[config.mk]
export PLATFORM = asap7
export DESIGN_NAME = mem_decoder
export DESIGN_NICKNAME = d
export VERILOG_FILES = /design/src/rtl/configure.sv /design/src/rtl/decode_timer.sv /design/src/rtl/mem_decoder.sv
export SDC_FILE = /design/constraint.sdc
export NUM_CORES = 1
export LEC_CHECK = 0
export BUFFER_PORTS_ARGS = -buffer_cell BUFx2_ASAP7_75t_R
export CORE_MARGIN = 1
export CORE_UTILIZATION = 39
export CORNER = TC
export CTS_BUF_LIST = BUFx8_ASAP7_75t_R BUFx16f_ASAP7_75t_R
export DETAILED_ROUTE_END_ITERATION = 8
export PLACE_DENSITY = 0.84
export SKIP_LAST_GASP = 1
export SLEW_MARGIN = 20
export SYNTH_ARGS = -nofsm -noshare
export SYNTH_HDL_FRONTEND = slang
export SYNTH_SLANG_ARGS = --single-unit
[constraint.sdc]
# times in ps, capacitances in fF
create_clock -name clock -period 1442 [get_ports clock]
set_input_delay 360.5 -clock clock [delete_from_list [all_inputs] [get_ports clock]]
set_output_delay 360.5 -clock clock [all_outputs]
set_load 10 [all_outputs]
[src/rtl/configure.sv]
// Shared configuration for the memory decoder: FSM state type, default slave address map
// and the slave-index width helper.
package configure;

    // Decoder FSM states
    typedef enum logic [1:0] {
        StIdle = 2'd0,
        StBusy = 2'd1,
        StErr  = 2'd2
    } dec_state_e;

    // SoC slave windows: base inclusive, top exclusive
    localparam logic [31:0] RomBase   = 32'h0000_0000;
    localparam logic [31:0] RomTop    = 32'h0001_0000;
    localparam logic [31:0] UartBase  = 32'h0010_0000;
    localparam logic [31:0] UartTop   = 32'h0010_0100;
    localparam logic [31:0] ClintBase = 32'h0020_0000;
    localparam logic [31:0] ClintTop  = 32'h0020_C000;
    localparam logic [31:0] AxiBase   = 32'h8000_0000;
    localparam logic [31:0] AxiTop    = 32'h9000_0000;

    localparam int unsigned DefaultNumSlv = 4;

    // Index 0 sits in the LSBs, so the concatenation lists slave 3 first
    localparam logic [DefaultNumSlv-1:0][31:0] DefaultBaseAddr =
        {AxiBase, ClintBase, UartBase, RomBase};
    localparam logic [DefaultNumSlv-1:0][31:0] DefaultTopAddr =
        {AxiTop, ClintTop, UartTop, RomTop};

    // Width of a slave index, never less than one bit
    function automatic int unsigned sel_width(input int unsigned num);
        return (num > 1) ? $clog2(num) : 1;
    endfunction

endpackage

[src/rtl/decode_timer.sv]
// BUSY-state watchdog for mem_decoder (used only when DECODER_TIMEOUT_EN is defined).
// The counter holds the number of completed BUSY cycles; expire_o fires during the BUSY
// cycle whose incremented count would reach TIMEOUT-1.
module decode_timer #(
    parameter int unsigned TIMEOUT = 1024
) (
    input  logic clock,
    input  logic reset,
    input  logic clear_i,
    input  logic enable_i,
    output logic expire_o
);

    localparam int unsigned CntW = (TIMEOUT > 2) ? $clog2(TIMEOUT) : 1;
    localparam logic [CntW-1:0] LastCnt = CntW'(TIMEOUT - 2);

    logic [CntW-1:0] count_q, count_d;

    // Next count: clear on BUSY entry, step on every BUSY cycle
    always_comb begin
        count_d = count_q;
        if (clear_i) begin
            count_d = '0;
        end else if (enable_i) begin
            count_d = count_q + 1'b1;
        end
    end

    // Counter register with synchronous active-low reset
    always_ff @(posedge clock) begin
        if (!reset) begin
            count_q <= '0;
        end else begin
            count_q <= count_d;
        end
    end

    // Expiry flag for the current BUSY cycle
    always_comb begin
        expire_o = enable_i && (count_q == LastCnt);
    end

endmodule

[src/rtl/mem_decoder.sv]
// Stateful memory-port address decoder: routes one request at a time to the slave whose
// window contains the address, returns only that slave's response, and answers unmapped
// addresses with an error. Define DECODER_TIMEOUT_EN to also force an error response when
// the selected slave stays silent for TIMEOUT cycles.
module mem_decoder
    import configure::*;
#(
    parameter int unsigned                    NUM_SLV   = DefaultNumSlv,
    parameter logic [NUM_SLV-1:0][31:0]       BASE_ADDR = DefaultBaseAddr,
    parameter logic [NUM_SLV-1:0][31:0]       TOP_ADDR  = DefaultTopAddr,
    parameter int unsigned                    TIMEOUT   = 1024
) (
    input  logic                      clock,
    input  logic                      reset,
    input  logic                      memory_valid,
    input  logic                      memory_instr,
    input  logic [31:0]               memory_addr,
    input  logic [31:0]               memory_wdata,
    input  logic [3:0]                memory_wstrb,
    output logic [31:0]               memory_rdata,
    output logic                      memory_ready,
    output logic                      memory_error,
    output logic [NUM_SLV-1:0]        slave_valid,
    output logic                      slave_instr,
    output logic [31:0]               slave_addr,
    output logic [31:0]               slave_wdata,
    output logic [3:0]                slave_wstrb,
    input  logic [NUM_SLV-1:0][31:0]  slave_rdata,
    input  logic [NUM_SLV-1:0]        slave_ready
);

    localparam int unsigned SelW = sel_width(NUM_SLV);

    dec_state_e        state_q, state_d;
    logic [SelW-1:0]   sel_q, sel_d;
    logic [NUM_SLV-1:0] hit;
    logic [SelW-1:0]   hit_idx;
    logic              any_hit;
    logic              timer_clear;
    logic              timer_expire;

    // Window match per slave, unsigned 32-bit compares
    always_comb begin
        for (int i = 0; i < NUM_SLV; i++) begin
            hit[i] = (memory_addr >= BASE_ADDR[i]) && (memory_addr < TOP_ADDR[i]);
        end
    end

    // Priority encode: the lowest matching index wins overlapping windows
    always_comb begin
        hit_idx = '0;
        any_hit = 1'b0;
        for (int i = NUM_SLV - 1; i >= 0; i--) begin
            if (hit[i]) begin
                hit_idx = SelW'(i);
                any_hit = 1'b1;
            end
        end
    end

    // Broadcast request fields, address rebased to the selected window
    always_comb begin
        slave_instr = memory_instr;
        slave_addr  = memory_addr - BASE_ADDR[hit_idx];
        slave_wdata = memory_wdata;
        slave_wstrb = memory_wstrb;
    end

`ifdef DECODER_TIMEOUT_EN
    decode_timer #(
        .TIMEOUT (TIMEOUT)
    ) u_decode_timer (
        .clock    (clock),
        .reset    (reset),
        .clear_i  (timer_clear),
        .enable_i (state_q == StBusy),
        .expire_o (timer_expire)
    );
`else
    assign timer_expire = 1'b0;
    logic unused_cfg;
    assign unused_cfg = ^{timer_clear, 32'(TIMEOUT)};
`endif

    // Next-state, slave request and response generation; all outputs held low in reset
    always_comb begin
        state_d      = state_q;
        sel_d        = sel_q;
        timer_clear  = 1'b0;
        slave_valid  = '0;
        memory_ready = 1'b0;
        memory_error = 1'b0;
        memory_rdata = '0;

        unique case (state_q)
            StIdle: begin
                if (memory_valid) begin
                    if (any_hit) begin
                        slave_valid[hit_idx] = 1'b1;
                        sel_d                = hit_idx;
                        if (slave_ready[hit_idx]) begin
                            memory_ready = 1'b1;
                            memory_rdata = slave_rdata[hit_idx];
                        end else begin
                            state_d     = StBusy;
                            timer_clear = 1'b1;
                        end
                    end else begin
                        state_d = StErr;
                    end
                end
            end
            StBusy: begin
                // A real response beats a timeout landing in the same cycle
                if (slave_ready[sel_q]) begin
                    memory_ready = 1'b1;
                    memory_rdata = slave_rdata[sel_q];
                    state_d      = StIdle;
                end else if (timer_expire) begin
                    memory_ready = 1'b1;
                    memory_error = 1'b1;
                    state_d      = StIdle;
                end
            end
            StErr: begin
                memory_ready = 1'b1;
                memory_error = 1'b1;
                state_d      = StIdle;
            end
            default: begin
                state_d = StIdle;
            end
        endcase

        if (!reset) begin
            slave_valid  = '0;
            memory_ready = 1'b0;
            memory_error = 1'b0;
            memory_rdata = '0;
        end
    end

    // State and selected-slave registers, synchronous active-low reset
    always_ff @(posedge clock) begin
        if (!reset) begin
            state_q <= StIdle;
            sel_q   <= '0;
        end else begin
            state_q <= state_d;
            sel_q   <= sel_d;
        end
    end

endmodule

==> results of run 1 <==
-- worst paths after layout --
kind / startpoint / end / slack (ps) / depth (start not counted)
worst min register to register: state_q[1] / state_q[0] / 97 / 2
worst max-delay path: memory_addr[25] / memory_rdata[31] / 292 / 9
worst max register to register: sel_q[1] / state_q[0] / 1143 / 5
worst min-delay path: state_q[1] / state_q[0] / 97 / 2
-- cell usage in the layout (no fill, tap or decap), drive strengths merged --
cell type / instances
OA21: 19
AND3: 6
AO32: 16
OA22: 32
DFFHQN: 4
AND2: 117
NAND2: 5
OR5: 1
NOR3: 1
AOI21: 2
NOR2: 3
OAI21: 2
OA211: 37
INV: 13
BUF: 228
OR3: 10
OR4: 4
OR2: 21
AND4: 4
AO21: 134
-- flip-flops by register name (all words and copies together) (netlist names) --
register,cells
sel_q,2
state_q,2
-- metal layers --
| metal | routed length (um) | global-route usage (%) |
|---|---|---|
| M3 | 694 | 20.4 |
| M5 | 117 | 4.15 |
| M6 | 16 | 1.05 |
| M2 | 560 | 22.8 |
| M7 | 0 | 0 |
| M4 | 247 | 3.34 |
-- critical path: cells and delay by family --
family	cells	cell delay [ps]
buffers and inverters	2	55
and+or+nand+nor	4	191
AOI/OAI and AO/OA	3	171
-- cells by family (layout without fill, tap and decap cells) --
| family | Yosys count | count (layout) | share of synthesized area [%] |
|---|---|---|---|
| flops | 4 | 4 | 2.31 |
| compound gates | 242 | 242 | 49.9 |
| buf+inv | 125 | 241 | 17.6 |
| simple gates | 172 | 172 | 30.3 |
-- area by class of cell --
cell class	instances	area (um^2)
sequential	4	1.18
clock buffer	3	0.525
clock inverter	1	0.0437
multi-input combinational	414	40.5
fill	741	63.8
timing repair buffer	225	16.6
inverter	12	0.539
tap	82	2.39
-- stage by stage --
stage | utilization, % | hold WS, ps | instances | setup slack [ps]
final | 49.2 | 96.6 | 741 | 292
after global routing | 49.2 | 99.8 | 741 | 281
after CTS | 48.9 | 96.6 | 739 | 234
after detailed placement | 48.5 | 96.9 | 735 | 234
after global placement | 48.5 | 96.2 | 735 | 244
after floorplan | - | 88.3 | 543 | 419
-- power by group through the flow --
stage,logic [W],registers (W),clock network (W)
after floorplan,0.0000327,0.00000365,0
after global placement,0.0000333,0.00000392,0
after detailed placement,0.0000336,0.00000392,0
after CTS,0.0000336,0.00000386,0.00000895
after global routing,0.0000351,0.00000389,0.00000921
final,0.0000338,0.00000386,0.00000889
==> metrics.csv, run 1 <==
metric,value,unit
status,finished clean,
switching_share,37.4,%
synth_area,50.5,um^2
via_count,5596,
p_per_area,755,nW/um^2
slew-limit-headroom,22.4,%
nNetsFinal,864,
p_total,0.0000466,W
rsz0062_at_grt,false,
synth_top_area_share,23.0,%
cp_max_fo,33,
start_util,40.2,%
pwr-share-seq,8.3,%
max_cap_violations,0,
peakVddDrop,0.000619,V
endpoint_kind,output port,
yosysTopAreaCell,AO21x1,
grt_pass1_wl,2.48,mm
drive_above_1_share,71.5,%
area_growth,22.2,%
critical_path.max_stage_delay,85,ps
fin_crit_sh,79.7,%
postPlaceCellArea,60.9,um^2
cts_inserted_buffers,3,
tritoncts,built,
slowest_stage,AND4x2,
synth_flop_cell,DFFHQNx1,
grt_max_degree,70,
place.gp.congestion,0.601,
p_sw,0.0000174,W
drt_wl_total,1.64,mm
yosysSeqAreaShare,2.31,%
clock-sinks,4,
syn_nets,747,
crit_chain,"BUFx2, OR5x1, OR2x2, NOR2x1, AO21x2, OA22x2, AND4x2, AO32x2, BUFx2",
clk_latency,41,ps
ys_seq_elements,4,
fin_worst_skew,0.864,ps
min_period,1150,ps
finalHoldViolCount,0,
num_rows,41,
dp_hpwl,1.21,mm
die_x,13.4,um
drtPass1Iterations,3,
syn_inst,543,
ys_warn_count,1,
crit_path_start_kind,primary input,
max_freq,0.870,GHz
first_global_vias,5219,
p_leak,60.7,nW
slew_viol_final,0,
synth.most_common_cell,AO21x1,
vias_per_cell,7.55,
drtIter0Drc,98,
root_buffer,BUFx8,
clockBufferDepth,2,
crit_top_cell,BUFx2,
crit_required,1082,ps
pin_count,311,
wl_per_cell,2.21,um
p_int,0.0000291,W
gr-total-overflow,0,
port_buffers,220,
avgSynthCellArea,0.0930,um^2
path_clk_slew,9,ps
fin_area,61.7,um^2
synthDistinctLibCells,25,
ys_async_sr_fraction,0,%
core,126,um^2
htreeDepth,1,
ant_nets,0,
cts_setup_buffers,0,
setup_violations,0,
cts_resized,0,
hold_path_class,reg -> reg,
grt.total_usage,10.5,%
tightest_slew,248,ps
worstPathArrival,789,ps
hold_buffers,0,
die_y,13.4,um
dieArea,179,um^2
diodes,0,
drc_errors,0,
pwr-share-comb,72.6,%
critical_path_class,in -> out,
synth.area.top_cells,"AO21x1 23%, AND2x2 20%, BUFx2 16%",
clockPowerShare,19.1,%
fin_setup_tns,0,ps
synth.top_cells.by_count,"133 x AO21x1, 117 x AND2x2, 109 x BUFx2, 37 x OA211x2, 32 x OA22x2",
(Power assumes the default switching activity.)
==> run 2, diff against run 1 <==
- clock period: 1442 -> 1180 ps (I/O delays scaled with it)
==> metrics.csv, run 2 (synthesis gave the netlist of run 1 again) <==
metric,value,unit,change
topRoutingLayerUsed,M6,,unchanged
rsz0062_at_grt,false,,unchanged
grt_pass1_wl,2.53,mm,was 2.48 mm
endpoint_kind,output port,,unchanged
pin_count,311,,unchanged
crit_required,885,ps,was 1082 ps
crit_path_start_kind,primary input,,unchanged
final_common_cell,BUFx2,,unchanged
drt_wl_total,1.66,mm,was 1.64 mm
clockBufferDepth,2,,unchanged
wl_per_cell,2.24,um,was 2.21 um
cts_inserted_buffers,3,,unchanged
hold_buffers,0,,unchanged
num_rows,41,,unchanged
tightest_slew,229,ps,was 248 ps
vias_per_cell,7.54,,was 7.55
fillers,708,,was 741
slew_viol_final,0,,unchanged
fin_util,49.1,%,was 49.2%
p_int,0.0000355,W,was 0.0000291 W
m4_length,264,um,was 247 um
cts_resized,0,,unchanged
drc_errors,0,,unchanged
min_period,1019,ps,
drtIter0Drc,135,,was 98
start_util,40.2,%,unchanged
die_y,13.4,um,unchanged
dp_hpwl,1.23,mm,was 1.21 mm
area_growth,22.0,%,was 22.2%
drtPass1Iterations,3,,unchanged
worst_hold_path.endpoint,state_q[0],,unchanged
grt_max_degree,70,,unchanged
nNetsFinal,864,,unchanged
reg.largest.list,"sel_q x2, state_q x2",,unchanged
root_buffer,BUFx8,,unchanged
setup_violations,0,,unchanged
max_freq,0.981,GHz,
switching_share,37.6,%,was 37.4%
max_cap_violations,0,,unchanged
first_global_vias,5371,,was 5219
finalHoldViolCount,0,,unchanged
htreeDepth,1,,unchanged
pwr-share-seq,8.3,%,about the same
rrSetupSlack,880,ps,was 1143 ps
peakVddDrop,0.000653,V,was 0.000619 V
fin_crit_sh,86.4,%,
gr-total-overflow,0,,unchanged
p_leak,60.4,nW,was 60.7 nW
core,126,um^2,unchanged
port_buffers,220,,unchanged
drive_above_1_share,71.5,%,unchanged
ant_nets,0,,unchanged
p_total,0.0000569,W,was 0.0000466 W
place.gp.congestion,0.594,,was 0.601
slew-limit-headroom,28.5,%,was 22.4%
fin_worst_skew,0.913,ps,was 0.864 ps
m3_length,726,um,was 694 um
dieArea,179,um^2,unchanged
wl_m2,548,um,was 560 um
postPlaceCellArea,61.0,um^2,was 60.9 um^2
critical_path_class,in -> out,,unchanged
fin_area,61.6,um^2,was 61.7 um^2
pwr-share-comb,72.5,%,was 72.6%
die_x,13.4,um,unchanged
r2r_end,state_q[0],,unchanged
tritoncts,built,,unchanged
reg2reg_from,sel_q[0],,was sel_q[1]
ff2ff_path_depth,5,,unchanged
via_count,5586,,was 5596
p_sw,0.0000214,W,was 0.0000174 W
p_per_area,924,nW/um^2,was 755 nW/um^2
status,finished clean,,unchanged
clk_latency,41,ps,about the same
hp-start,state_q[1],,unchanged
setup_slack,161,ps,was 292 ps
worstPathArrival,724,ps,was 789 ps
hold_path_class,reg -> reg,,unchanged
dpl_worst_slack,167,ps,was 234 ps
clockPowerShare,19.3,%,was 19.1%
timing.hold.worst_path_depth,2,,unchanged
grt.total_usage,10.7,%,was 10.5%
fin_setup_tns,0,ps,unchanged
cts_setup_buffers,0,,unchanged
path_clk_slew,10,ps,was 9 ps
clock-sinks,4,,unchanged
final_cell_mix,"220 x BUFx2, 133 x AO21x1, 117 x AND2x2",,unchanged
cp_max_fo,33,,unchanged
diodes,0,,unchanged
-- run 2: how the worst max path moves through the flow --
stage	startpoint	end	slack (ps)	cells after the start
final	memory_addr[25]	memory_rdata[31]	161	9
after global routing	memory_addr[30]	memory_rdata[31]	150	9
after CTS	memory_addr[25]	memory_rdata[31]	167	9
after detailed placement	memory_addr[25]	memory_rdata[31]	167	9
after global placement	memory_addr[30]	memory_rdata[31]	169	9
after floorplan	memory_addr[25]	memory_rdata[14]	288	9
-- run 2: through the flow --
| stage | hold WS (ps) | std cells |
|---|---|---|
| after floorplan | 88.3 | 543 |
| after global placement | 96.9 | 737 |
| after detailed placement | 97.6 | 737 |
| after CTS | 98.5 | 741 |
| after global routing | 101 | 741 |
| final | 98.4 | 741 |
-- run 2: per-layer routing --
layer | up-vias | GRT usage, %
M7 | - | 0
M2 | 2745 | 22.9
M1 | 2114 | -
M4 | 162 | 4.19
M6 | 0 | 1.05
M3 | 541 | 20.8
M5 | 24 | 3.56
-- run 2: power by group through the flow --
stage	registers, W	logic [W]	clock network, W
3_5_place_dp	0.00000480	0.0000410	0
2_1_floorplan	0.00000446	0.0000399	0
3_3_place_gp	0.00000479	0.0000408	0
4_1_cts	0.00000471	0.0000411	0.0000110
5_1_grt	0.00000474	0.0000427	0.0000115
6_report	0.00000472	0.0000412	0.0000110
-- run 2: layout make-up --
| type | count | area [um^2] | area share, % |
|---|---|---|---|
| repair buffers | 225 | 16.5 | 26.7 |
| inverters | 12 | 0.539 | 0.876 |
| clock buffers | 3 | 0.525 | 0.852 |
| well taps | 82 | 2.39 | 3.88 |
| flip-flops and latches | 4 | 1.18 | 1.92 |
| clock inverters | 1 | 0.0437 | 0.0710 |
| multi-input cells | 414 | 40.5 | 65.7 |
-- run 2: worst max-delay path, stage by stage --
cell and delay, ps:
BUFx2 16, OR5x1 49, OR2x2 34, OR3x1 30, AO21x1 64, NAND2x1 44, AND4x2 92, AO32x2 51
BUFx2 39
==> run 3, diff against run 2 <==
- CELL_PAD_IN_SITES_DETAIL_PLACEMENT: unset -> 0
- CELL_PAD_IN_SITES_GLOBAL_PLACEMENT: unset -> 1
- CORE_UTILIZATION: 39 -> 28
- PLACE_DENSITY: 0.84 -> 0.89
==> metrics.csv, run 3 (synthesis gave the netlist of run 1 again) <==
metric,value,unit,change
status,finished clean,,unchanged
crit_path_start_kind,primary input,,unchanged
crit_chain,"BUFx2, OR5x1, OR2x2, OR3x1, AO21x1, NAND2x1, AND4x2, AO32x2, BUFx2",,unchanged
p_sw,0.0000213,W,was 0.0000214 W
m4_length,221,um,was 264 um
grt_max_degree,70,,unchanged
slowest_stage,AND4x2,,unchanged
p_int,0.0000356,W,was 0.0000355 W
rsz0062_at_grt,false,,unchanged
grt.total_usage,8.35,%,was 10.7%
drtIter0Drc,145,,was 135
via_count,5507,,was 5586
crit_required,885,ps,about the same
fin_setup_tns,0,ps,unchanged
pwr-share-comb,72.5,%,about the same
max_cap_violations,0,,unchanged
fin_worst_skew,1.21,ps,was 0.913 ps
place.gp.congestion,0.563,,was 0.594
die_x,15.4,um,was 13.4 um
area_growth,23.5,%,was 22.0%
die_y,15.4,um,was 13.4 um
drt_wl_total,1.73,mm,was 1.66 mm
wl_m2,618,um,was 548 um
root_buffer,BUFx8,,unchanged
fin_crit_sh,87.1,%,was 86.4%
cts_setup_buffers,0,,unchanged
diodes,0,,unchanged
vias_per_cell,7.26,,was 7.54
hold_path_class,reg -> reg,,unchanged
clockBufferDepth,2,,unchanged
drive_above_1_share,71.6,%,was 71.5%
max_freq,0.973,GHz,was 0.981 GHz
p_leak,61.1,nW,was 60.4 nW
slew_viol_final,0,,unchanged
critical_path_class,in -> out,,unchanged
worstPathArrival,732,ps,was 724 ps
cts_resized,0,,unchanged
peakVddDrop,0.000239,V,was 0.000653 V
cp_max_fo,33,,unchanged
finalHoldViolCount,0,,unchanged
p_per_area,913,nW/um^2,was 924 nW/um^2
ant_nets,0,,unchanged
first_global_vias,5246,,was 5371
drtPass1Iterations,3,,unchanged
tritoncts,built,,unchanged
dp_hpwl,1.27,mm,was 1.23 mm
ff2ff_path_depth,5,,unchanged
m3_length,753,um,was 726 um
port_buffers,220,,unchanged
path_clk_slew,10,ps,about the same
critical_path.max_stage_delay,92,ps,about the same
num_rows,49,,was 41
final_cell_mix,"220 x BUFx2, 133 x AO21x1, 117 x AND2x2",,unchanged
hold_buffers,0,,unchanged
clockPowerShare,19.2,%,was 19.3%
wl_per_cell,2.28,um,was 2.24 um
setup_violations,0,,unchanged
nNetsFinal,866,,was 864
clock-sinks,4,,unchanged
clk_latency,41,ps,about the same
slew-limit-headroom,25.8,%,was 28.5%
cts_inserted_buffers,3,,unchanged
dieArea,238,um^2,was 179 um^2
pin_count,311,,unchanged
switching_share,37.4,%,was 37.6%
fillers,921,,was 708
htreeDepth,1,,unchanged
crit_top_cell,BUFx2,,unchanged
pwr-share-seq,8.3,%,about the same
drc_errors,0,,unchanged
core,177,um^2,was 126 um^2
min_period,1027,ps,was 1019 ps
tightest_slew,237,ps,was 229 ps
whs,95.0,ps,was 98.4 ps
endpoint_kind,output port,,unchanged
grt_pass1_wl,2.63,mm,was 2.53 mm
start_util,28.5,%,was 40.2%
timing.hold.worst_path_depth,2,,unchanged
final_common_cell,BUFx2,,unchanged
gr-total-overflow,0,,unchanged
reg.largest.list,"sel_q x2, state_q x2",,unchanged
==> run 3: cell type report <==
class                      count  area [um^2]  share of cell area [%]
multi-input combinational    414         40.5                    64.9
timing repair buffer         227         16.8                    26.9
tap                           98         2.86                    4.58
sequential                     4         1.18                    1.89
inverter                      12        0.539                   0.865
clock buffer                   3        0.525                   0.842
clock inverter                 1       0.0437                  0.0701
==> run 3: worst paths after layout <==
kind	endpoint	from	slack, ps
worst max-delay path	memory_rdata[31]	memory_addr[25]	153
worst min-delay path	state_q[0]	state_q[1]	95
worst max register to register	state_q[0]	sel_q[0]	881
worst min register to register	state_q[0]	state_q[1]	95
==> run 3: power by group through the flow <==
stage          clock network (W)  logic (W)  registers (W)
3_5_place_dp                   0  0.0000411     0.00000481
3_3_place_gp                   0  0.0000410     0.00000480
6_report               0.0000110  0.0000413     0.00000472
5_1_grt                0.0000115  0.0000428     0.00000475
4_1_cts                0.0000111  0.0000412     0.00000473
2_1_floorplan                  0  0.0000399     0.00000446
==> run 3: worst max-delay path, delay by kind of cell <==
| kind | cells | cell delay (ps) |
|---|---|---|
| AOI/OAI and AO/OA | 2 | 120 |
| and+or+nand+nor | 5 | 251 |
| buffers and inverters | 2 | 56 |
==> run 3: per-stage QoR <==
stage | util (%) | cell area, um^2 | power [W] | cells | setup WS (ps)
after floorplan | - | 50.5 | 0.0000444 | 543 | 288
after global placement | 34.7 | 61.5 | 0.0000458 | 753 | 159
after detailed placement | 34.7 | 61.5 | 0.0000459 | 753 | 154
after CTS | 35.0 | 62.1 | 0.0000570 | 757 | 153
after global routing | 35.2 | 62.4 | 0.0000591 | 759 | 138
final | 35.2 | 62.4 | 0.0000569 | 759 | 153
==> run 3: layer usage <==
metal	part of all wire, %	track usage, %	vias to the layer above
M1	-	-	2118
M2	36	17.8	2725
M3	43	16.0	452
M4	13	3.08	190
M5	7.8	3.73	22
M6	0.23	0.397	0
M7	0	0	-
